The PDK used here is ASAP7 with modified .lib files: the timing, capacitance and power values were changed, while the .lef, .gds and wire RC files are unchanged. All results below are for the modified .lib, and differ from what the original PDK gives.

[src/rtl/ov7670_frame_ctrl.sv]
// OV7670 frame-level capture sequencer: waits for sensor config, aligns to vsync,
// gates capture_en, checks line/frame geometry and reports frame events.
module ov7670_frame_ctrl #(
  parameter int unsigned H_BYTES = 640,
  parameter int unsigned V_LINES = 240,
  parameter int unsigned HCNT_W  = 10,
  parameter int unsigned VCNT_W  = 9
) (
  input  logic              pclk_24,
  input  logic              reset_n,
  input  logic              cfg_done,
  input  logic              arm,
  input  logic              continuous,
  input  logic              stop,
  input  logic              vsync,
  input  logic              href,
  output logic              capture_en,
  output logic              busy,
  output logic              frame_start,
  output logic              frame_done,
  output logic              frame_err,
  output logic [VCNT_W-1:0] line_cnt
);

  localparam logic [HCNT_W-1:0] H_EXP = HCNT_W'(H_BYTES);
  localparam logic [HCNT_W-1:0] H_MAX = HCNT_W'(H_BYTES + 1);
  localparam logic [VCNT_W-1:0] V_EXP = VCNT_W'(V_LINES);
  localparam logic [VCNT_W-1:0] V_MAX = VCNT_W'(V_LINES + 1);

  typedef enum logic [1:0] {
    IDLE         = 2'd0,
    WAIT_VS_HIGH = 2'd1,
    WAIT_VS_LOW  = 2'd2,
    ACTIVE       = 2'd3
  } state_t;

  state_t              state_q, state_d;
  logic                cfg_m_q, cfg_m_d, cfg_s_q, cfg_s_d;
  logic                vs_q, vs_d, vs_prev_q, vs_prev_d;
  logic                hr_q, hr_d, hr_prev_q, hr_prev_d;
  logic                cont_q, cont_d;
  logic                stop_pend_q, stop_pend_d;
  logic                err_q, err_d;
  logic [HCNT_W-1:0]   hcnt_q, hcnt_d;
  logic [VCNT_W-1:0]   line_cnt_q, line_cnt_d;
  logic                capture_en_q, capture_en_d;
  logic                busy_q, busy_d;
  logic                frame_start_q, frame_start_d;
  logic                frame_done_q, frame_done_d;
  logic                frame_err_q, frame_err_d;

  logic vs_rise, vs_fall, hr_fall;
  assign vs_rise = vs_q & ~vs_prev_q;
  assign vs_fall = ~vs_q & vs_prev_q;
  assign hr_fall = ~hr_q & hr_prev_q;

  always_comb begin
    state_d       = state_q;
    cfg_m_d       = cfg_done;
    cfg_s_d       = cfg_m_q;
    vs_d          = vsync;
    vs_prev_d     = vs_q;
    hr_d          = href;
    hr_prev_d     = hr_q;
    cont_d        = cont_q;
    stop_pend_d   = stop_pend_q;
    err_d         = err_q;
    hcnt_d        = hcnt_q;
    line_cnt_d    = line_cnt_q;
    frame_start_d = 1'b0;
    frame_done_d  = 1'b0;
    frame_err_d   = 1'b0;

    case (state_q)
      IDLE: begin
        if (arm && cfg_s_q) begin
          cont_d  = continuous;
          state_d = WAIT_VS_HIGH;
        end
      end
      WAIT_VS_HIGH: begin
        // Requiring vsync high first means a frame already in flight is skipped.
        if (!cfg_s_q || stop) state_d = IDLE;
        else if (vs_q)        state_d = WAIT_VS_LOW;
      end
      WAIT_VS_LOW: begin
        if (!cfg_s_q || stop) begin
          state_d = IDLE;
        end else if (vs_fall) begin
          state_d       = ACTIVE;
          frame_start_d = 1'b1;
          hcnt_d        = '0;
          line_cnt_d    = '0;
          err_d         = 1'b0;
        end
      end
      ACTIVE: begin
        if (!cfg_s_q) begin
          state_d = IDLE;
        end else begin
          if (stop) stop_pend_d = 1'b1;
          if (hr_q && hcnt_q != H_MAX) hcnt_d = hcnt_q + HCNT_W'(1);
          if (hr_fall) begin
            hcnt_d = '0;
            if (line_cnt_q != V_MAX) line_cnt_d = line_cnt_q + VCNT_W'(1);
            if (hcnt_q != H_EXP)     err_d      = 1'b1;
          end
          // Error verdict uses the updated line count so a coincident last line is counted.
          if (vs_rise) begin
            frame_done_d = 1'b1;
            frame_err_d  = err_d | (line_cnt_d != V_EXP);
            state_d      = (cont_q && !stop_pend_q && !stop) ? WAIT_VS_LOW : IDLE;
          end
        end
      end
      default: state_d = IDLE;
    endcase

    if (state_d == IDLE) stop_pend_d = 1'b0;
    capture_en_d = (state_d == ACTIVE);
    busy_d       = (state_d != IDLE);
  end

  always_ff @(posedge pclk_24) begin
    if (!reset_n) begin
      state_q       <= IDLE;
      cfg_m_q       <= 1'b0;
      cfg_s_q       <= 1'b0;
      vs_q          <= 1'b0;
      vs_prev_q     <= 1'b0;
      hr_q          <= 1'b0;
      hr_prev_q     <= 1'b0;
      cont_q        <= 1'b0;
      stop_pend_q   <= 1'b0;
      err_q         <= 1'b0;
      hcnt_q        <= '0;
      line_cnt_q    <= '0;
      capture_en_q  <= 1'b0;
      busy_q        <= 1'b0;
      frame_start_q <= 1'b0;
      frame_done_q  <= 1'b0;
      frame_err_q   <= 1'b0;
    end else begin
      state_q       <= state_d;
      cfg_m_q       <= cfg_m_d;
      cfg_s_q       <= cfg_s_d;
      vs_q          <= vs_d;
      vs_prev_q     <= vs_prev_d;
      hr_q          <= hr_d;
      hr_prev_q     <= hr_prev_d;
      cont_q        <= cont_d;
      stop_pend_q   <= stop_pend_d;
      err_q         <= err_d;
      hcnt_q        <= hcnt_d;
      line_cnt_q    <= line_cnt_d;
      capture_en_q  <= capture_en_d;
      busy_q        <= busy_d;
      frame_start_q <= frame_start_d;
      frame_done_q  <= frame_done_d;
      frame_err_q   <= frame_err_d;
    end
  end

  assign capture_en  = capture_en_q;
  assign busy        = busy_q;
  assign frame_start = frame_start_q;
  assign frame_done  = frame_done_q;
  assign frame_err   = frame_err_q;
  assign line_cnt    = line_cnt_q;

endmodule

[config.mk]
export PLATFORM = asap7
export DESIGN_NAME = ov7670_frame_ctrl
export DESIGN_NICKNAME = d
export VERILOG_FILES = /design/src/rtl/ov7670_frame_ctrl.sv
export SDC_FILE = /design/constraint.sdc
export NUM_CORES = 1
export LEC_CHECK = 0
export BC_NLDM_LIB_FILES = /design/modified/asap7sc7p5t_AO_RVT_FF_nldm_211120.lib /design/modified/asap7sc7p5t_INVBUF_RVT_FF_nldm_220122.lib /design/modified/asap7sc7p5t_OA_RVT_FF_nldm_211120.lib /design/modified/asap7sc7p5t_SIMPLE_RVT_FF_nldm_211120.lib /design/modified/asap7sc7p5t_SEQ_RVT_FF_nldm_220123.lib
export BUFFER_PORTS_ARGS = -buffer_cell BUFx2_ASAP7_75t_R
export CAP_MARGIN = 20
export CORE_MARGIN = 3
export CORE_UTILIZATION = 63
export CORNER = BC
export DETAILED_ROUTE_END_ITERATION = 10
export HOLD_SLACK_MARGIN = 2.0
export PLACE_DENSITY = 0.95
export SETUP_SLACK_MARGIN = 2.0
export SLEW_MARGIN = 20
export SYNTH_ARGS = -nofsm -noshare
export SYNTH_HDL_FRONTEND = slang
export SYNTH_SLANG_ARGS = --single-unit
[constraint.sdc]
# times in ps, capacitances in fF
create_clock -name pclk_24 -period 430 [get_ports pclk_24]
set_clock_uncertainty 10 [all_clocks]
set_input_delay 21.5 -clock pclk_24 [delete_from_list [all_inputs] [get_ports pclk_24]]
set_output_delay 21.5 -clock pclk_24 [all_outputs]
set_load 1 [all_outputs]
[asap7_excerpts/config.mk]
# From asap7/config.mk (excerpt)
# A value set with ?= is a default, which the design's own settings replace.
export DONT_USE_CELLS          = *x1p*_ASAP7* *xp*_ASAP7*
export DONT_USE_CELLS          += SDF* ICG*
export MIN_ROUTING_LAYER       ?= M2
export MIN_CLK_ROUTING_LAYER   ?= M4
export MAX_ROUTING_LAYER       ?= M7
[asap7_excerpts/tech.lef]
# From asap7/lef/asap7_tech_1x_201209.lef (excerpt)
LAYER M2
  TYPE ROUTING ;
  DIRECTION HORIZONTAL ;
  WIDTH 0.018 ;
  PITCH 0.045 0.036 ;
END M2
LAYER M3
  TYPE ROUTING ;
  DIRECTION VERTICAL ;
  PITCH 0.036 ;
  WIDTH 0.018 ;
END M3
LAYER M4
  TYPE ROUTING ;
  DIRECTION HORIZONTAL ;
  PITCH 0.048 ;
  WIDTH 0.024 ;
END M4
LAYER M5
  TYPE ROUTING ;
  DIRECTION VERTICAL ;
  PITCH 0.048 ;
  WIDTH 0.024 ;
END M5
LAYER M6
  TYPE ROUTING ;
  DIRECTION HORIZONTAL ;
  PITCH 0.064 ;
  WIDTH 0.032 ;
END M6
LAYER M7
  TYPE ROUTING ;
  DIRECTION VERTICAL ;
  PITCH 0.064 ;
  WIDTH 0.032 ;
  TYPE ROUTING ;
  DIRECTION VERTICAL ;
END M7
# From asap7/lef/asap7sc7p5t_28_R_1x_220121a.lef (excerpt)
SITE asap7sc7p5t
  CLASS CORE ;
  SIZE 0.054 BY 0.270 ;
END asap7sc7p5t
[asap7_excerpts/setRC.tcl]
# From asap7/setRC.tcl (excerpt)
# Resistance in kohm and capacitance in fF, per um of wire. Final timing uses extracted values instead.
set_layer_rc -layer M2 -resistance 4.62311E-02 -capacitance 1.84542E-01
set_layer_rc -layer M3 -resistance 3.63251E-02 -capacitance 1.53955E-01
set_layer_rc -layer M4 -resistance 2.03083E-02 -capacitance 1.89434E-01
set_layer_rc -layer M5 -resistance 1.93005E-02 -capacitance 1.71593E-01
set_layer_rc -layer M6 -resistance 1.18619E-02 -capacitance 1.76146E-01
set_layer_rc -layer M7 -resistance 1.25311E-02 -capacitance 1.47030E-01
set_wire_rc -signal -resistance 3.23151E-02 -capacitance 1.73323E-01
set_wire_rc -clock -resistance 5.13971E-02 -capacitance 1.44549E-01
[asap7_excerpts/modified/cells.lib]
/* modified .lib (not the original values) */
/* An excerpt, not the whole library; the values are the modified ones that the flow read. It holds,
   for a selection of cell families, the type with the most total area after synthesis of the first
   run. It also covers part of the worst setup path after synthesis of the first run. Delay tables
   are given for some arcs of that path, cut to the rows and columns near its slews and loads. Where
   several tables fit an arc's edges, the slowest sets its delay; tables that set no delay on this
   path are left out. Further tables are examples, with their first few index points only. Units and
   nominal conditions, the same in each file, are given once. Other cells, attributes and tables are
   omitted. */
/* /design/modified/asap7sc7p5t_AO_RVT_FF_nldm_211120.lib (modified) */
library (asap7sc7p5t_AO_RVT_FF_nldm_211120) {
  delay_model : table_lookup;
  capacitive_load_unit (1,ff);
  leakage_power_unit : "1pW";
  time_unit : "1ps";
  voltage_unit : "1V";
  nom_voltage : 0.77;
  lu_table_template (delay_template_7x7_x1) {
    variable_1 : input_net_transition;
    variable_2 : total_output_net_capacitance;
  }
  cell (AO21x1_ASAP7_75t_R) {
    area : 0.08748;
    leakage_power () {
      value : 54.9501;
    }
    pin (Y) {
      direction : output;
      function : "(A1 * A2) + (B)";
      timing () {
        related_pin : "A1";
        timing_sense : positive_unate;
        timing_type : combinational;
        cell_rise (delay_template_7x7_x1) {
          index_1 ("5, 10, 20");
          index_2 ("0.72, 1.44");
          values ( \
            "10.4597, 12.3893", \
            "11.2044, 13.1372", \
            "12.4375, 14.4056" \
          );
        }
      }
    }
    pin (A1) {
      direction : input;
      capacitance : 0.458806;
    }
    pin (A2) {
      direction : input;
      capacitance : 0.469288;
    }
    pin (B) {
      direction : input;
      capacitance : 0.469503;
    }
  }
}
/* /design/modified/asap7sc7p5t_INVBUF_RVT_FF_nldm_220122.lib (modified) */
library (asap7sc7p5t_INVBUF_RVT_FF_nldm_211120) {
  lu_table_template (delay_template_7x7_x1) {
    variable_1 : input_net_transition;
    variable_2 : total_output_net_capacitance;
  }
  power_lut_template (power_template_7x7_x1) {
    variable_1 : input_transition_time;
    variable_2 : total_output_net_capacitance;
  }
  cell (BUFx2_ASAP7_75t_R) {
    area : 0.0729;
    leakage_power () {
      value : 109.593;
    }
    pin (Y) {
      direction : output;
      function : "A";
      timing () {
        related_pin : "A";
        timing_sense : positive_unate;
        timing_type : combinational;
        cell_rise (delay_template_7x7_x1) {
          index_1 ("5, 10");
          index_2 ("1.44, 2.88");
          values ( \
            "10.2664, 12.1166", \
            "11.5, 13.3455" \
          );
        }
      }
    }
    pin (A) {
      direction : input;
      capacitance : 0.392389;
    }
  }
  cell (INVx1_ASAP7_75t_R) {
    area : 0.04374;
    leakage_power () {
      value : 22.5052;
    }
    pin (Y) {
      direction : output;
      function : "!A";
      timing () {
        related_pin : "A";
        timing_sense : negative_unate;
        timing_type : combinational;
        cell_rise (delay_template_7x7_x1) {
          index_1 ("5, 10");
          index_2 ("0.72, 1.44");
          values ( \
            "5.40546, 7.46082", \
            "6.94372, 9.21103" \
          );
        }
      }
      internal_power () {
        related_pin : "A";
        rise_power (power_template_7x7_x1) {
          index_1 ("5, 10, 20");
          index_2 ("0.72, 1.44");
          values ( \
            "0.162359, 0.167214", \
            "0.156323, 0.159246", \
            "0.158432, 0.159573" \
          );
        }
      }
    }
    pin (A) {
      direction : input;
      capacitance : 0.55381;
    }
  }
}
/* /design/modified/asap7sc7p5t_OA_RVT_FF_nldm_211120.lib (modified) */
library (asap7sc7p5t_OA_RVT_FF_nldm_211120) {
  lu_table_template (delay_template_7x7_x1) {
    variable_1 : input_net_transition;
    variable_2 : total_output_net_capacitance;
  }
  power_lut_template (power_template_7x7_x1) {
    variable_1 : input_transition_time;
    variable_2 : total_output_net_capacitance;
  }
  cell (OA211x2_ASAP7_75t_R) {
    area : 0.11664;
    pin (Y) {
      direction : output;
      function : "(A1 * B * C) + (A2 * B * C)";
      timing () {
        related_pin : "B";
        timing_sense : positive_unate;
        timing_type : combinational;
        when : "(A1 * !A2 * C)";
        cell_rise (delay_template_7x7_x1) {
          index_1 ("5, 10");
          index_2 ("1.44, 2.88");
          values ( \
            "18.3865, 21.0303", \
            "19.3243, 21.9673" \
          );
        }
      }
    }
    pin (A1) {
      direction : input;
      capacitance : 0.427521;
    }
    pin (A2) {
      direction : input;
      capacitance : 0.450631;
    }
    pin (B) {
      direction : input;
      capacitance : 0.345243;
    }
    pin (C) {
      direction : input;
      capacitance : 0.353336;
    }
  }
  cell (OA21x2_ASAP7_75t_R) {
    area : 0.10206;
    leakage_power () {
      value : 144.439;
    }
    pin (Y) {
      direction : output;
      function : "(A1 * B) + (A2 * B)";
      internal_power () {
        related_pin : "B";
        when : "(!A1 * A2)";
        rise_power (power_template_7x7_x1) {
          index_1 ("5, 10, 20");
          index_2 ("1.44, 2.88, 5.76");
          values ( \
            "0.225522, 0.235959, 0.247589", \
            "0.219394, 0.229138, 0.241386", \
            "0.214454, 0.221427, 0.225722" \
          );
        }
      }
    }
    pin (A1) {
      direction : input;
      capacitance : 0.488502;
    }
    pin (A2) {
      direction : input;
      capacitance : 0.512307;
    }
    pin (B) {
      direction : input;
      capacitance : 0.502694;
    }
  }
  cell (OAI21x1_ASAP7_75t_R) {
    area : 0.11664;
    pin (Y) {
      direction : output;
      function : "(!A1 * !A2) + (!B)";
      timing () {
        related_pin : "A2";
        timing_sense : negative_unate;
        timing_type : combinational;
        cell_rise (delay_template_7x7_x1) {
          index_1 ("5, 10, 20, 40");
          index_2 ("0.72, 1.44");
          values ( \
            "7.01269, 8.74037", \
            "8.09318, 9.84538", \
            "9.77252, 11.774", \
            "12.208, 14.6521" \
          );
        }
      }
    }
    pin (A1) {
      direction : input;
      capacitance : 0.978976;
    }
    pin (A2) {
      direction : input;
      capacitance : 0.852347;
    }
    pin (B) {
      direction : input;
      capacitance : 1.08932;
    }
  }
}
/* /design/modified/asap7sc7p5t_SIMPLE_RVT_FF_nldm_211120.lib (modified) */
library (asap7sc7p5t_SIMPLE_RVT_FF_nldm_250407) {
  lu_table_template (delay_template_7x7) {
    variable_1 : input_net_transition;
    variable_2 : total_output_net_capacitance;
  }
  cell (AND2x2_ASAP7_75t_R) {
    area : 0.08748;
    cell_leakage_power : 68.5421;
    leakage_power () {
      value : 68.5421;
    }
    pin (Y) {
      direction : output;
      function : "(A * B)";
      timing () {
        related_pin : "A";
        timing_sense : positive_unate;
        timing_type : combinational;
        cell_rise (delay_template_7x7) {
          index_1 ("5, 10, 20");
          index_2 ("1.44, 2.88, 5.76");
          values ( \
            "14.22, 16.6549, 20.8551", \
            "15.1692, 17.6017, 21.7964", \
            "16.8631, 19.3085, 23.5156" \
          );
        }
      }
    }
    pin (A) {
      direction : input;
      capacitance : 0.390214;
    }
    pin (B) {
      direction : input;
      capacitance : 0.398138;
    }
  }
  cell (NAND2x1_ASAP7_75t_R) {
    area : 0.08748;
    cell_leakage_power : 48.195;
    leakage_power () {
      value : 48.195;
    }
    pin (Y) {
      direction : output;
      function : "(!A) + (!B)";
      timing () {
        related_pin : "A";
        timing_sense : negative_unate;
        timing_type : combinational;
        cell_rise (delay_template_7x7) {
          index_1 ("5, 10, 20");
          index_2 ("0.72, 1.44, 2.88");
          values ( \
            "5.35091, 6.73247, 9.41802", \
            "6.48185, 7.87166, 10.5755", \
            "8.48307, 10.1367, 12.9472" \
          );
        }
      }
    }
    pin (A) {
      direction : input;
      capacitance : 1.12214;
    }
    pin (B) {
      direction : input;
      capacitance : 1.12377;
    }
  }
  cell (NOR2x1_ASAP7_75t_R) {
    area : 0.08748;
    cell_leakage_power : 57.3411;
    leakage_power () {
      value : 57.3411;
    }
    pin (Y) {
      direction : output;
      function : "(!A * !B)";
      timing () {
        related_pin : "A";
        timing_sense : negative_unate;
        timing_type : combinational;
        cell_rise (delay_template_7x7) {
          index_1 ("5, 10");
          index_2 ("0.72, 1.44, 2.88");
          values ( \
            "7.61952, 9.74092, 13.8901", \
            "8.98815, 11.1773, 15.3472" \
          );
        }
      }
    }
    pin (A) {
      direction : input;
      capacitance : 0.904235;
    }
    pin (B) {
      direction : input;
      capacitance : 0.916478;
    }
  }
  cell (OR2x2_ASAP7_75t_R) {
    area : 0.08748;
    pin (Y) {
      direction : output;
      function : "(A) + (B)";
      timing () {
        related_pin : "B";
        timing_sense : positive_unate;
        timing_type : combinational;
        cell_fall (delay_template_7x7) {
          index_1 ("10, 20");
          index_2 ("1.44, 2.88");
          values ( \
            "19.4873, 22.184", \
            "22.8194, 25.5011" \
          );
        }
      }
    }
    pin (A) {
      direction : input;
      capacitance : 0.419107;
    }
    pin (B) {
      direction : input;
      capacitance : 0.417591;
    }
  }
  cell (OR3x1_ASAP7_75t_R) {
    area : 0.08748;
    cell_leakage_power : 47.3244;
    leakage_power () {
      value : 47.3244;
    }
    pin (Y) {
      direction : output;
      function : "(A) + (B) + (C)";
      timing () {
        related_pin : "A";
        timing_sense : positive_unate;
        timing_type : combinational;
        cell_fall (delay_template_7x7) {
          index_1 ("5, 10");
          index_2 ("1.44, 2.88");
          values ( \
            "22.6199, 27.2983", \
            "23.9639, 28.6495" \
          );
        }
      }
      timing () {
        related_pin : "C";
        timing_sense : positive_unate;
        timing_type : combinational;
        cell_fall (delay_template_7x7) {
          index_1 ("10, 20");
          index_2 ("1.44, 2.88");
          values ( \
            "25.5185, 30.2025", \
            "27.3785, 32.0647" \
          );
        }
      }
    }
    pin (A) {
      direction : input;
      capacitance : 0.477197;
    }
    pin (B) {
      direction : input;
      capacitance : 0.447627;
    }
    pin (C) {
      direction : input;
      capacitance : 0.471776;
    }
  }
  cell (XNOR2x2_ASAP7_75t_R) {
    area : 0.16038;
    cell_leakage_power : 134.298;
    leakage_power () {
      value : 134.298;
    }
    pin (Y) {
      direction : output;
      function : "(A * B) + (!A * !B)";
      timing () {
        related_pin : "A";
        timing_sense : non_unate;
        timing_type : combinational;
        cell_rise (delay_template_7x7) {
          index_1 ("5, 10, 20");
          index_2 ("1.44, 2.88, 5.76");
          values ( \
            "18.6618, 20.7024, 24.3662", \
            "19.7016, 21.7472, 25.4072", \
            "21.5216, 23.5645, 27.234" \
          );
        }
      }
    }
    pin (A) {
      direction : input;
      capacitance : 0.963194;
    }
    pin (B) {
      direction : input;
      capacitance : 0.902763;
    }
  }
}
/* /design/modified/asap7sc7p5t_SEQ_RVT_FF_nldm_220123.lib (modified) */
library (asap7sc7p5t_SEQ_RVT_FF_nldm_220123) {
  lu_table_template (delay_template_7x7) {
    variable_1 : input_net_transition;
    variable_2 : total_output_net_capacitance;
  }
  power_lut_template (passive_power_template_7x1) {
    variable_1 : input_transition_time;
  }
  cell (DFFHQNx1_ASAP7_75t_R) {
    area : 0.2916;
    leakage_power () {
      value : 117.544;
    }
    pin (QN) {
      direction : output;
      function : "IQN";
      timing () {
        related_pin : "CLK";
        timing_sense : non_unate;
        timing_type : rising_edge;
        cell_fall (delay_template_7x7) {
          index_1 ("5, 10, 20");
          index_2 ("0.72, 1.44");
          values ( \
            "38.343, 42.5889", \
            "40.1577, 44.4073", \
            "43.3886, 47.6394" \
          );
        }
      }
    }
    pin (CLK) {
      direction : input;
      capacitance : 0.381067;
      internal_power () {
        when : "(!D * !QN)";
        fall_power (passive_power_template_7x1) {
          index_1 ("5, 10");
          values ( \
            "0.861327, 0.854374" \
          );
        }
      }
    }
    pin (D) {
      direction : input;
      capacitance : 0.453585;
    }
    ff (IQN,IQNN) {
      clocked_on : "CLK";
      next_state : "!D";
    }
  }
}
(results with the modified .lib)
Yosys cells after proc, flatten, opt, wreduce, memory -nomap -nowiden

Cells that the tools add are included.

$add $sub $neg: 2
Equal/unequal tests: 12
Muxes and demuxes: 33
Bitwise gates (word level): 9
Reduce and logical (&&, ||, !) cells: 20

Operator list:

| cell                                                  | count |
|---|---|
| two-way mux 9 bit                                     | 7 |
| two-way mux 10 bit                                    | 5 |
| inequality test 10 bit, second input constant         | 2 |
| case mux 10 bit (2 select lines)                      | 1 |
| inequality test 9 x 8 -> 1 bit, second input constant | 2 |
| case mux 9 bit (2 select lines)                       | 1 |
| two-way mux 2 bit                                     | 8 |
| adder 10 x 1 -> 10 bit, second input constant         | 1 |
| adder 9 x 1 -> 9 bit, second input constant           | 1 |
| two-way mux 1 bit                                     | 9 |
| case mux 2 bit (4 select lines)                       | 1 |
| AND reduction 4 bit                                   | 2 |
| == test 2 bit, second input constant                  | 3 |
| inequality test 2 bit, second input constant          | 3 |
| AND reduction 3 bit                                   | 2 |
| inverter 1 bit                                        | 5 |
| AND reduction 5 bit                                   | 1 |
| logical AND 1 bit                                     | 4 |
| zero test 2 bit                                       | 2 |
| nonzero test 2 bit                                    | 2 |
| bitwise AND 1 bit                                     | 3 |
| zero test 1 bit                                       | 3 |
| inequality test 3 bit, second input constant          | 1 |
| OR reduction 3 bit                                    | 1 |
| other kinds (6)                                       | 6 |

Register bits: 35
Logic and storage cells: 93

Longest topological paths before layout

Gate-level depths: netlist of the first run.

Word-level depth: 9
Gate-level depth with buffers: 8
Mapped depth without buffers: 6

Worst setup path after synthesis of the first run

No wires, ideal clock.

Kind: reg2reg
From: register hcnt_q[0]
To: register hcnt_q[8]
Arrival time: 192.7 ps
Data required time: 402.4 ps
Path slack: 209.7 ps
Cell stages (with the launch flop): 9
Cells stage by stage: DFFHQNx1 BUFx6f OR3x1 OR2x2 OR3x2 OR3x1 OAI21x1 OA211x2 BUFx2

Word-level cells in the longest chain between the ends: 5

RTL lines:

| what                             | RTL line | RTL |
|---|---|---|
| start: declaration               | 44       | `logic [HCNT_W-1:0] hcnt_q, hcnt_d;` |
| start signal: assignment         | 154      | `hcnt_q <= hcnt_d;` |
| adder 10 x 1 -> 10 bit           | 102      | `if (hr_q && hcnt_q != H_MAX) hcnt_d = hcnt_q + HCNT_W'(1);` |
| two-way mux 10 bit               | 102      |  |
| two-way mux 10 bit               | 103      | `if (hr_fall) begin` |
| two-way mux 10 bit               | 98       | `if (!cfg_s_q) begin` |
| case mux 10 bit (2 select lines) | 74       | `case (state_q)` |

Several ways; a longest one is shown, not always the timed one. The select of a mux whose other input is x is not followed.
A chain may end at the register's enable or synchronous reset.

Final worst setup path of the first run

From: register hcnt_q[0]
To: register hcnt_q[9]

Same word-level chain as after synthesis.

The excerpt's cells in the synthesized netlist of the first run

Instances and area:

| library cell                  | count | total area (um^2) |
|---|---|---|
| DFFHQNx1                      | 35    | 10.206 |
| OA21x2                        | 18    | 1.837 |
| INVx1                         | 31    | 1.356 |
| OR3x1                         | 15    | 1.312 |
| AND2x2                        | 14    | 1.225 |
| XNOR2x2                       | 7     | 1.123 |
| OAI21x1                       | 9     | 1.050 |
| BUFx2                         | 14    | 1.021 |
| NAND2x1                       | 11    | 0.962 |
| NOR2x1                        | 10    | 0.875 |
| AO21x1                        | 8     | 0.700 |
| OA211x2                       | 6     | 0.700 |
| OR2x2                         | 3     | 0.262 |
| types not in the excerpt (12) | 38    | 4.039 |
| all cells                     | 219   | 26.667 |

Slew, load and delay along the worst setup path after synthesis of the first run

No wires, ideal clock.

Kind: reg2reg
Clock arrival at the launching flip-flop: 0.0 ps

Arc by arc:

| library cell | pins    | edges      | input slew (ps) | output load (fF) | cell delay (ps) | output arrival (ps) |
|---|---|---|---|---|---|---|
| DFFHQNx1     | CLK->QN | rise->fall | 0.0             | 0.90             | 37.6            | 37.6 |
| BUFx6f       | A->Y    | fall->fall | 16.7            | 3.60             | 12.7            | 50.3 |
| OR3x1        | A->Y    | fall->fall | 5.4             | 2.19             | 25.2            | 75.4 |
| OR2x2        | B->Y    | fall->fall | 17.4            | 1.77             | 22.6            | 98.0 |
| OR3x2        | C->Y    | fall->fall | 10.1            | 3.53             | 32.3            | 130.3 |
| OR3x1        | C->Y    | fall->fall | 17.3            | 1.70             | 27.7            | 158.0 |
| OAI21x1      | A2->Y   | fall->rise | 15.2            | 0.35             | 8.0             | 166.0 |
| OA211x2      | B->Y    | rise->rise | 9.8             | 0.39             | 17.4            | 183.4 |
| BUFx2        | A->Y    | rise->rise | 6.5             | 0.45             | 9.4             | 192.7 |

Arrival time: 192.7 ps
Data required time: 402.4 ps
Path slack: 209.7 ps

(results with the modified .lib)
==> run summary, run 1 <==
Static timing analysis puts the maximum clock frequency at around 4200 MHz. The area share of the largest cell type after synthesis is a little under two fifths. The number of global-route vias before repair was between 1500 and 2000. The total setup violations reported at the end of the flow came out at 0. The mean routed wirelength per cell is 1.668 um. The master cell of the clock root buffer is BUFx2_ASAP7_75t_R. The highest fanout seen on the critical path is 6. By startpoint and endpoint, the worst setup path is classified as reg -> reg. The worst hold path belongs to the class in -> reg. The area of the die is 156.4 um2. Setup repair after global routing left no endpoint under its margin. The standby leakage power is between 15 and 20 nW. The switching part of the total is 16.81%.

The post-route setup TNS came out at 0 ps. By area the synthesized netlist is led by DFFHQNx1_ASAP7_75t_R 38%, OA21x2_ASAP7_75t_R 6.9%, INVx1_ASAP7_75t_R 5.1%, OR3x1_ASAP7_75t_R 4.9%, AND2x2_ASAP7_75t_R 4.6%. From bottom edge to top edge, the die measures between 10 and 15 um. The M2 usage came out at a little over 8%. Clock-pin slew was measured on the worst setup and hold paths at 16 ps.

The unique cell type count in the Yosys netlist came out at 25. The async set or reset register ratio after synthesis came out at 0%. The post-placement cell count came out at between 200 and 300.

The share of power burned in registers is between 60% and 70%. The synthesized cell area is 26.67 um2. From synthesis to final layout, the design area changed by 12.63%. The number of nets produced by synthesis is between 200 and 250. Counting along the longest clock path gives a buffer depth of 2. The gate count after technology mapping came out at around 220.

The synthesized netlist devotes 0% of its cell area to adder and majority cells. Buffers placed on the I/O ports in this run total 21. The leftover overflow at the end of global routing came out at 0. The number of failing hold endpoints at the final stage came out at 0.

The overall routing resource usage is 3.822%. The power per standard cell area came out at between 7000 and 8000 nW/um2. The area of the core region is between 40 and 50 um2. Summed over all nets, wire length on M4 after detailed routing comes to ~55 um. The M2 wire length is 185 um. For this run, the post-layout net count is 250. 0 antenna diodes ended up in the layout. The total of flip-flops plus latches after synthesis came out at 35.

The XOR/XNOR share of the synthesized area came out at under 10%. The worst path in the final design needs a cycle of ~240 ps, including I/O delays and setup. The cell internal power dissipation is 0.1895 mW. The data arrival time of the worst path came out at 254 ps. TritonCTS built the clock tree. The global-route wire length before repair came out at approximately 780 um. The initial core utilization is about two thirds.

The reg2reg setup slack is about 190 ps. Combinational cells account for roughly 3.8% of the total power. The clock insertion delay at the later pin of the skew report is ~28 ps.

The number of vias per cell after detailed routing came out at approximately 6.4. The combinational family with the most area after synthesis is simple AND/OR/NAND/NOR gates. The library cell occupying the most area in the post-synthesis netlist is DFFHQNx1_ASAP7_75t_R. The non-filler instance count after layout came out at approximately 290. In this run the most used layer during global routing was M2.

Entering global routing, the biggest net connects 23 pins. The complex-gate fraction of the synthesized area is approximately a fifth. At the pin with the least slew margin, the transition time is roughly 70 ps.

During I/O placement, the number of pins put on the boundary was 22. Across the VDD grid, the largest voltage drop is 2.583 mV. The first detailed-routing pass took 2 iterations.

Summing all placed instances gives a cell area of 28.37 um2. After Yosys synthesis, and, or, nand and nor cells account for ~28% of the synthesized area. The number of nets with antenna violations after routing came out at 0.

The TritonCTS buffer count is 5. The flow ran to the end, and the final reports show no timing, DRC or antenna violations. The synthesis warning total came out at 1. The worst setup path is captured at a register. Once layout is done, the placed cells without fillers occupy around 30 um2. The die outline width is 12.51 um. The clock net sink count came out at 35. The total half-perimeter wirelength after legalization and detailed placement is about 360 um. The count of max-cap constraint violations came out at 0.

The final layout contains routed wiring with a total length of 482 um. In the global route stage, M3 resource usage came out at about 7.3%. The register area share after synthesis is approximately two fifths.

The synthesized area per cell came out at about 0.12 um2. The final max-slew violation count is 0. The global placement routability congestion came out at approximately 0.50.

The maximum level of the CTS H-tree came out at 2. The global-route track usage on M4 came out at under 10%. The data required time at the worst endpoint came out at between 400 and 500 ps.

The overall via count from detail_route is 1862. For this design the total switching power over the nets is 0.03829 mW. The post-route fraction of the period consumed by the critical path is between 50% and 60%. The worst relative slew slack is 78.13%. The type of origin of the critical path is a register. The routed wire length on M3 is between 200 and 250 um. The core utilization of the finished layout is approximately three quarters. The number of DRC markers in iteration 0 is 26. In the routed design, unresolved DRC markers number 0. In the synthesized netlist the dominant register cell turns out to be DFFHQNx1_ASAP7_75t_R. The worst hold slack after final layout came out at 3.074 ps.

The clock share of power came out at 31.8%. The floorplan row count came out at 23. The cell with the most instances after synthesis is DFFHQNx1_ASAP7_75t_R. By count the netlist is led by 35 x DFFHQNx1_ASAP7_75t_R, 31 x INVx1_ASAP7_75t_R, 18 x OA21x2_ASAP7_75t_R. The layout cell share with drive strength beyond 1 is 36.63%.
==> through the flow <==
stage	total power [mW]	worst slack [ps]
6_report	0.2278	190.7
5_1_grt	0.2332	184.9
4_1_cts	0.2286	191.7
3_5_place_dp	0.1589	190.1
3_3_place_gp	0.1588	196.7
2_1_floorplan	0.1571	209.7
==> power groups by stage <==
stage | clock network (mW) | logic, mW | registers, mW
floorplan | 0 | 0.00556 | 0.152
global placement | 0 | 0.00706 | 0.152
detailed placement | 0 | 0.00714 | 0.152
CTS | 0.0734 | 0.00848 | 0.147
global route | 0.0775 | 0.00920 | 0.146
finish | 0.0724 | 0.00866 | 0.147
==> state kept, by name, summed over array words and instances (netlist names) <==
register / cells
hr_prev_d: 1
line_cnt: 9
busy: 1
stop_pend_q: 1
cfg_m_q: 1
cont_q: 1
frame_start: 1
vs_prev_q: 1
frame_done: 1
cfg_s_q: 1
hr_prev_q: 1
vs_prev_d: 1
capture_en: 1
frame_err: 1
hcnt_q: 10
state_q: 2
err_q: 1
==> placed cells by master (no fill, tap or decap) <==
| cell type | n |
|---|---|
| AOI22x1_ASAP7_75t_R | 2 |
| OAI21x1_ASAP7_75t_R | 9 |
| BUFx2_ASAP7_75t_R | 37 |
| NAND2x1_ASAP7_75t_R | 11 |
| AND4x1_ASAP7_75t_R | 4 |
| INVx2_ASAP7_75t_R | 1 |
| AND2x2_ASAP7_75t_R | 14 |
| OR3x1_ASAP7_75t_R | 15 |
| INVx1_ASAP7_75t_R | 31 |
| OA211x2_ASAP7_75t_R | 6 |
| AO32x1_ASAP7_75t_R | 2 |
| OR5x1_ASAP7_75t_R | 1 |
| DFFHQNx1_ASAP7_75t_R | 35 |
| OR3x2_ASAP7_75t_R | 1 |
| XNOR2x2_ASAP7_75t_R | 7 |
| AOI21x1_ASAP7_75t_R | 5 |
| AND5x1_ASAP7_75t_R | 3 |
| OR4x1_ASAP7_75t_R | 4 |
| NOR2x1_ASAP7_75t_R | 10 |
| AND3x1_ASAP7_75t_R | 13 |
| AO21x1_ASAP7_75t_R | 8 |
| NOR3x1_ASAP7_75t_R | 1 |
| OA21x2_ASAP7_75t_R | 18 |
| BUFx24_ASAP7_75t_R | 1 |
| AND3x2_ASAP7_75t_R | 1 |
| OR2x2_ASAP7_75t_R | 3 |
==> final cells by class <==
cell class,count,area [um2]
fill,203,10.21
clock inverter,1,0.05832
timing repair buffer,31,2.260
clock buffer,7,0.8748
sequential,35,10.21
inverter,31,1.356
multi-input combinational,138,13.94
tap,46,1.341
==> worst max-delay path, stage by stage (launching register included) <==
cell,delay (ps)
DFFHQNx1_ASAP7_75t_R,58
OR3x1_ASAP7_75t_R,36
OR2x2_ASAP7_75t_R,25
OR3x2_ASAP7_75t_R,34
OR4x1_ASAP7_75t_R,36
OR3x1_ASAP7_75t_R,24
AND3x2_ASAP7_75t_R,13
==> timing repair <==
action,CTS,global route
hold buffers,9,1
resized for setup,0,0
setup buffers,0,0
hold endpoints to repair,5,1
==> path summary, 6_finish.rpt <==
path | to | start | cells after the start
worst max-delay path | hcnt_q[9] | hcnt_q[0] | 6
worst min-delay path | err_q | reset_n | 2
worst max register to register | hcnt_q[9] | hcnt_q[0] | 6
worst min register to register | cfg_s_q | cfg_m_q | 1
==> cell families after synthesis <==
kind of cell / after synthesis
flops: 35
compound gates: 50
simple gates: 81
xor+xnor: 7
buf+inv: 46
==> routing by layer <==
metal / vias up / share of wire [%]
M6: 0 / 0
M5: 0 / 4.1
M2: 961 / 38
M3: 106 / 46
M1: 777 / -
M7: - / 0
M4: 18 / 11
Note: power is estimated with default switching activity, not from simulation.
==> run 2, diff against run 1 <==
--- a/config.mk
+++ b/config.mk
@@ -9,11 +9,11 @@
 export BUFFER_PORTS_ARGS = -buffer_cell BUFx2_ASAP7_75t_R
 export CAP_MARGIN = 20
 export CORE_MARGIN = 3
-export CORE_UTILIZATION = 63
+export CORE_UTILIZATION = 58
 export CORNER = BC
 export DETAILED_ROUTE_END_ITERATION = 10
 export HOLD_SLACK_MARGIN = 2.0
-export PLACE_DENSITY = 0.95
+export PLACE_DENSITY = 0.9
 export SETUP_SLACK_MARGIN = 2.0
 export SLEW_MARGIN = 20
 export SYNTH_ARGS = -nofsm -noshare
==> constraint.sdc (replaced) <==
# times in ps, capacitances in fF
create_clock -name pclk_24 -period 235 [get_ports pclk_24]
set_clock_uncertainty 10 [all_clocks]
set_input_delay 11.75 -clock pclk_24 [delete_from_list [all_inputs] [get_ports pclk_24]]
set_output_delay 11.75 -clock pclk_24 [all_outputs]
set_load 1 [all_outputs]
(results with the modified .lib)
==> run 2 against run 1 <==
  * Combinational power increased by 120%
  * Non-clock buffer count up 20
  * Core utilization fell by 2.7 points
  * Critical path type unchanged
  * Largest cell class unchanged
  * Largest power group unchanged
==> run summary, run 2 (synthesized netlist as in run 1, its figures left out) <==
The remaining routing DRC violations came out at 0 (unchanged). The worst register-to-register path begins at hcnt_q[2]. The data arrival time of the worst path came out at 233 ps (-21 ps).

The total setup violations reported at the end of the flow is 0 (unchanged). The maximum clock path buffer count is 2 (unchanged). The setup slack at placement came out at 14.84 ps (-175.2 ps).

The worst setup path is captured at a register. The global placement routability congestion came out at 0.5223 (+4.5%). The number of DRC markers in iteration 0 came out at 53 (+100%). The final max-slew violation count came out at 0 (unchanged).

TritonCTS built the clock tree. The number of vias per cell after detailed routing came out at 6.360 (-1.3%). The core utilization of the finished layout came out at 71.93% (-2.7 points). The flip-flop count of the largest register, all copies and words added is 10 (unchanged). The layout overhead on the synthesized area came out at 17.99%. In this run the worst hold path is classified as in -> reg.

The library cell used most frequently in the layout, excluding fill and tap cells, is BUFx2_ASAP7_75t_R. The highest ir drop seen on vdd is 2.540 mV (-1.7%). The critical path starts at hcnt_q[2]. The register with the highest flop count is hcnt_q. The area of the die is 163.3 um2 (+4.4%). The combined area of the multi-input logic cells came out at 13.94 um2 (unchanged). The layout cell share with drive strength beyond 1 came out at 41.44% (+4.8 points). The sequential cell area came out at 10.21 um2 (unchanged).

The floorplan row count was 24 (+4.3%). The total half-perimeter wirelength after legalization and detailed placement is 368 um (+1.2%). The total power came out at 0.3843 mW (+69%). The TritonCTS buffer count came to 5 (unchanged). The die outline width is 12.78 um (+2.2%). The placed cell area is 29.54 um2 (+4.1%). The number of failing hold endpoints at the final stage came out at 0 (unchanged). The pin count of the biggest net entering global routing is 23 (unchanged). The y dimension of the die is 12.78 um (+2.2%). The post-placement cell count is 285 (+5.2%). The layout filler cell count came out at 233 (+15%). In the layout the commonest cells are 44 x BUFx2_ASAP7_75t_R, 35 x DFFHQNx1_ASAP7_75t_R, 31 x INVx1_ASAP7_75t_R.

The shortest period the worst path allows is 217.7 ps (-21.57 ps). The standby leakage power came to 19.65 nW (+14%). The overall routing resource usage came out at 3.853% (+0.031 points). The number of top-level pins came to 22 (unchanged). The startpoint of the tightest hold check path is reset_n. The leftover overflow at the end of global routing is 0 (unchanged).

The highest attainable clock frequency came to 4593 MHz (+9.9%). The mean routed wirelength per cell came to 1.640 um (-1.7%). The quantity of gates resized following cts was 0 (unchanged).

The run finished with clean final reports. The number of global-route vias before repair is 1868 (+8.2%). The power per standard cell area was 12210 nW/um2 (+61%). The number of nets in the final layout came out at 270 (+8.0%). The total wire length after detailed routing was 510 um (+5.8%). Setup repair after global routing left no endpoint under its margin. The final instance area is 31.46 um2 (+4.8%). The clock net sink count was 35 (unchanged). The number of port buffers came out at 21 (unchanged).

The highest fanout seen on the critical path came out at 6 (unchanged). The type of the setup path with the least slack is reg -> reg. The initial core utilization is 60.97% (-5.3 points). The global-route wire length before repair is 835 um (+7.5%). The overall via count from detail_route came out at 1978 (+6.2%). The data required time at the worst endpoint is 250 ps (-194 ps). The smallest setup slack after layout came to 17.28 ps (-173.4 ps). The clock-pin slew reported for the worst setup and hold paths after clock tree synthesis came out at 18 ps (+2 ps). The worst relative slew slack came out at 85.97% (+7.8 points). STA classifies the critical path startpoint as a register.

The worst hold slack after final layout came out at 3.990 ps (+0.9162 ps). The area of the core region is 43.74 um2 (+8.7%). The clock insertion delay at the later pin of the skew report came out at 28 ps (about the same). CTS placed an instance of BUFx2_ASAP7_75t_R at the clock tree root. The count of max-cap constraint violations came out at 0 (unchanged). The slew of the pin with the lowest slew margin came out at 44.89 ps (-25.09 ps). The number of nets with antenna violations after routing came out at 0 (unchanged).

The non-filler instance count after layout came out at 311 (+7.6%). The post-route fraction of the period consumed by the critical path came out at 92.65% (+37 points). The first-pass iteration count of the detailed router was 3 (+1).

The antenna diode count came to 0 (unchanged). The maximum level of the CTS H-tree is 2 (unchanged). The post-route setup TNS is 0 ps (unchanged).
-- run 2: cell types whose count changed in the layout (fill, tap and decap cells not counted), sizes merged --
cell | previous run | this run
BUF | 38 | 57
INV | 32 | 33
-- run 2: area by class of cell --
cell class / count / share of cell area (%)
Timing Repair Buffer: 51 / 12.56
Clock buffer: 6 / 1.529
Sequential cell: 35 / 32.44
Tap cell: 48 / 4.449
Multi-Input combinational cell: 138 / 44.30
Inverter: 31 / 4.310
Clock inverter: 2 / 0.4171
-- run 2: report_power, final --
part / internal [mW] / switching [mW] / leakage (nW)
clock: 0.0340 / 0.0638 / 0.440
sequential: 0.266 / 0.00124 / 4.49
combinational: 0.00970 / 0.00908 / 14.7
total: 0.310 / 0.0741 / 19.7
-- run 2: worst max-delay path, stage by stage (launching register included) --
cell	delay (ps)
DFFHQNx1_ASAP7_75t_R	51
OR3x1_ASAP7_75t_R	27
OR2x2_ASAP7_75t_R	21
OR3x2_ASAP7_75t_R	33
OR4x1_ASAP7_75t_R	36
OR3x1_ASAP7_75t_R	24
AND3x2_ASAP7_75t_R	13
-- run 2: final timing paths --
check | endpoint | slack (ps) | cells past startpoint
min | err_q | 4 | 3
min reg2reg | cfg_s_q | 29 | 1
max | hcnt_q[9] | 17 | 6
max reg2reg | hcnt_q[9] | 17 | 6
-- run 2: what timing repair did --
action,4_1_cts,5_1_grt
hold endpoints to repair,21,1
hold buffers,17,1
setup endpoints to repair,0,0
setup buffers,0,0
-- run 2: per-layer routing --
metal	up-vias	track usage [%]	wire (um)
M1	817	-	-
M3	99	7.606	244
M4	19	1.425	48
M6	0	0	0
M2	1043	8.144	198
M5	0	1.499	18
M7	-	0	0
==> run 3, diff against run 2 <==
--- a/config.mk
+++ b/config.mk
@@ -5,15 +5,17 @@
 export SDC_FILE = /design/constraint.sdc
 export NUM_CORES = 1
 export LEC_CHECK = 0
+export ABC_AREA = 1
 export BC_NLDM_LIB_FILES = /design/modified/asap7sc7p5t_AO_RVT_FF_nldm_211120.lib /design/modified/asap7sc7p5t_INVBUF_RVT_FF_nldm_220122.lib /design/modified/asap7sc7p5t_OA_RVT_FF_nldm_211120.lib /design/modified/asap7sc7p5t_SIMPLE_RVT_FF_nldm_211120.lib /design/modified/asap7sc7p5t_SEQ_RVT_FF_nldm_220123.lib
 export BUFFER_PORTS_ARGS = -buffer_cell BUFx2_ASAP7_75t_R
 export CAP_MARGIN = 20
 export CORE_MARGIN = 3
-export CORE_UTILIZATION = 58
+export CORE_UTILIZATION = 60
 export CORNER = BC
 export DETAILED_ROUTE_END_ITERATION = 10
+export GPL_TIMING_DRIVEN = 0
 export HOLD_SLACK_MARGIN = 2.0
-export PLACE_DENSITY = 0.9
+export PLACE_DENSITY = 0.92
 export SETUP_SLACK_MARGIN = 2.0
 export SLEW_MARGIN = 20
 export SYNTH_ARGS = -nofsm -noshare
==> constraint.sdc (replaced) <==
# times in ps, capacitances in fF
create_clock -name pclk_24 -period 220 [get_ports pclk_24]
set_clock_uncertainty 10 [all_clocks]
set_input_delay 11 -clock pclk_24 [delete_from_list [all_inputs] [get_ports pclk_24]]
set_output_delay 11 -clock pclk_24 [all_outputs]
set_load 1 [all_outputs]
(results with the modified .lib)
==> run 3 against run 2 <==
  * Clock power up 44%
  * Global-route usage increased by 0.40 points
  * Non-clock buffer count increased by 6
  * Synthesized cell count is 27% higher
  * Worst setup slack improved by 18 ps
  * Sequential share of layout area is 6.8 points lower
  * Routed wire length is 21% higher
  * Fmax rose by 18%
  * Flip-flop and latch count unchanged
==> run summary, run 3 <==
The detailed-routed wire length on M4 is 57 um (+19%). The y dimension of the die was 13.58 um (+6.2%). The highest fanout seen on the critical path came out at 10 (+4). The type of the setup path with the least slack is reg -> reg.

The remaining routing DRC violations came out at 0 (unchanged). The number of buffers inserted by post-CTS setup repair is 0 (unchanged). The type of origin of the critical path is a register.

The TritonCTS buffer count was 5 (unchanged). The global-route wire length before repair came to 1020 um (+22%). The M2 wire length came out at 227 um (+15%).

The number of nets produced by synthesis is 286 (+26%). The post-route fraction of the period consumed by the critical path is 84.00% (-8.7 points). Of all cell types, the one taking the most synthesized area is DFFHQNx1_ASAP7_75t_R. CTS placed an instance of BUFx2_ASAP7_75t_R at the clock tree root. The highest attainable clock frequency came out at 5412 MHz (+18%). The leftover overflow at the end of global routing is 0 (unchanged).

The number of top-level pins came to 22 (unchanged). The number of nets in the final layout was 333 (+23%). The slew of the pin with the lowest slew margin is 45.04 ps (+0.1505 ps).

The synthesized area per cell is 0.1239 um2 (+1.7%). TritonCTS built the clock tree. The floorplan row count is 27 (+13%).

After synthesis, the most frequently instantiated cells are 41 x NAND2x1_ASAP7_75t_R, 37 x INVx1_ASAP7_75t_R, 35 x DFFHQNx1_ASAP7_75t_R. The shortest period the worst path allows came out at 184.8 ps (-32.93 ps). The area of the core region is 54.72 um2 (+25%).

The async set or reset register ratio after synthesis came out at 0% (unchanged). The highest layer touched by signal routing is M5. The initial core utilization came out at 62.94% (+2.0 points). The flip-flop count of the largest register, all copies and words added is 10 (unchanged). The maximum level of the CTS H-tree was 2 (unchanged). The overall via count from detail_route is 2269 (+15%). The first-pass iteration count of the detailed router came to 2 (-1). The global placement routability congestion came out at 0.5585 (+6.9%). Setup repair after global routing left no endpoint under its margin. The overall routing resource usage is 4.257% (+0.40 points).

Leaving out fill and tap cells, the most frequent cells in the layout are 53 x BUFx2_ASAP7_75t_R, 41 x NAND2x1_ASAP7_75t_R, 37 x INVx1_ASAP7_75t_R. The register area share after synthesis came out at 29.64% (-8.6 points). The layout cell share with drive strength beyond 1 came out at 33.54% (-7.9 points).

The clock net sink count was 35 (unchanged). Relative to the synthesized area, the layout overhead comes to 15.58%. The number of vias per cell after detailed routing is 5.987 (-5.9%).

STA classifies the critical path endpoint as a register. The synthesized-area fraction occupied by adder cells was 0% (unchanged). The number of global-route vias before repair came out at 2194 (+17%).

The data arrival time of the worst path is 194 ps (-39 ps). After synthesis, the largest family of logic cells by area is simple AND/OR/NAND/NOR gates. The number of port buffers came out at 20 (-4.8%). The basic-gate share of the synthesized area counting and, or, nand and nor cells is 38.53% (+11 points).

The synthesized cell area is 34.44 um2 (+29%). The total wire length after detailed routing came out at 618 um (+21%). In the post-synthesis netlist, the cell with the most instances is NAND2x1_ASAP7_75t_R. The core utilization of the finished layout came out at 72.74% (+0.81 points). The area share of the largest cell type after synthesis is 29.64% (-8.6 points). The worst relative slew slack came out at 85.92% (about the same). The highest ir drop seen on vdd is 3.549 mV (+40%). The power per standard cell area was 11430 nW/um2 (-6.4%). The standby leakage power came out at 22.42 nW (+14%). The synthesis warning total came to 1 (unchanged). The number of nets with antenna violations after routing was 0 (unchanged). The number of DRC markers in iteration 0 is 30 (-43%). The unique cell type count in the Yosys netlist came out at 28 (+12%). The complex-gate fraction of the synthesized area came out at 16.64% (-3.6 points).

The kind of path behind the tightest hold check is in -> reg. The run finished with clean final reports. The XOR/XNOR share of the synthesized area is 1.905% (-2.3 points). The total power came to 0.4548 mW (+18%). The data required time at the worst endpoint came to 229 ps (-21 ps). The total of flip-flops plus latches after synthesis is 35 (unchanged). The non-filler instance count after layout came out at 379 (+22%).

The total setup violations reported at the end of the flow came out at 0 (unchanged). The routed wire length on M3 is 322 um (+32%). The post-route setup TNS is 0 ps (unchanged).

The final max-slew violation count came to 0 (unchanged). The most used flip-flop cell after synthesis is DFFHQNx1_ASAP7_75t_R. The total half-perimeter wirelength after legalization and detailed placement is 476.1 um (+29%). The die outline width came out at 13.58 um (+6.2%). The setup slack at placement came to 31.92 ps (+17.09 ps).

The pin count of the biggest net entering global routing came to 12 (-48%). The mean routed wirelength per cell came out at 1.631 um (-0.56%). The post-placement cell count came out at 352 (+24%). The clock insertion delay at the later pin of the skew report is 27 ps (about the same). The number of failing hold endpoints at the final stage was 0 (unchanged). The area of the die came to 184.3 um2 (+13%). The smallest setup slack after layout is 35.21 ps (+17.93 ps).

The clock-pin slew reported for the worst setup and hold paths after clock tree synthesis came out at 17 ps (about the same). The gate count after technology mapping is 278 (+27%). The antenna diode count came to 0 (unchanged). The count of max-cap constraint violations is 0 (unchanged).

The register with the most flip-flops in the final layout is hcnt_q. Ranked by total cell area, the synthesized netlist is headed by DFFHQNx1_ASAP7_75t_R 30%, NAND3x1_ASAP7_75t_R 11%, NAND2x1_ASAP7_75t_R 10%, AOI21x1_ASAP7_75t_R 6.8%, NOR2x1_ASAP7_75t_R 5.1%. The library cell used most frequently in the layout, excluding fill and tap cells, is BUFx2_ASAP7_75t_R.

The maximum clock path buffer count is 2 (unchanged).
==> run 3: cell count changes in the layout (fill, tap and decap cells not counted), moves of 9 or more <==
cell,delta
OR3x1_ASAP7_75t_R,-14
NAND3x1_ASAP7_75t_R,+23
AOI21x1_ASAP7_75t_R,+15
BUFx2_ASAP7_75t_R,+9
OA21x2_ASAP7_75t_R,-13
INVx2_ASAP7_75t_R,+11
NAND2x1_ASAP7_75t_R,+30
NOR2x1_ASAP7_75t_R,+10
==> run 3: cell type report <==
cell class,count,area (um2)
multi-input combinational,171,19.65
inverter,55,2.799
sequential,35,10.21
clock inverter,1,0.07290
buffer,17,1.779
timing repair buffer,40,2.916
tap,54,1.575
fill,264,14.92
clock buffer,6,0.8019
==> run 3: critical path, cell delays in order, from the launching register on <==
cell,delay (ps)
DFFHQNx1_ASAP7_75t_R,60
INVx2_ASAP7_75t_R,15
NOR2x2_ASAP7_75t_R,12
NAND3x2_ASAP7_75t_R,13
NAND2x2_ASAP7_75t_R,13
NAND2x2_ASAP7_75t_R,10
NAND2x2_ASAP7_75t_R,7
BUFx12f_ASAP7_75t_R,11
AO21x1_ASAP7_75t_R,14
AOI21x1_ASAP7_75t_R,7
==> run 3: cell families after synthesis <==
kind of cell	after synthesis
xor+xnor	4
compound gates	50
flops	35
simple gates	117
buf+inv	72
==> run 3: power by group <==
group / internal (mW) / switching [mW] / leakage [nW] / total [mW]
Sequential: 0.285 / 0.00181 / 4.49 / 0.286
Combinational: 0.0127 / 0.0151 / 17.1 / 0.0278
Clock: 0.0735 / 0.0670 / 0.883 / 0.141
Total: 0.371 / 0.0840 / 22.4 / 0.455
==> run 3: routing by layer <==
layer | vias to the layer above | track usage, %
M1 | 946 | -
M4 | 17 | 1.544
M5 | 0 | 0.8623
M7 | - | 0
M6 | 0 | 0
M3 | 102 | 9.206
M2 | 1204 | 8.787
==> run 3: final timing paths <==
kind | endpoint | from | cells past startpoint | slack [ps]
worst max-delay path | hcnt_q[6] | vs_prev_d | 9 | 35
worst max register to register | hcnt_q[6] | vs_prev_d | 9 | 35
worst min-delay path | busy | arm | 6 | 5
worst min register to register | cfg_s_q | cfg_m_q | 1 | 28
==> run 3: stage by stage <==
step / instance area, um2 / hold WS, ps
after global placement: 37.47 / 6.255
after CTS: 39.80 / 5.164
final: 39.80 / 5.097
after floorplan: 34.44 / -3.277
after detailed placement: 37.47 / 6.607
after global routing: 39.80 / 5.039
==> run 3: timing repair <==
action	CTS	global route
hold endpoints to repair	17	0
setup endpoints to repair	0	0
hold buffers	20	0
resized for setup	0	0
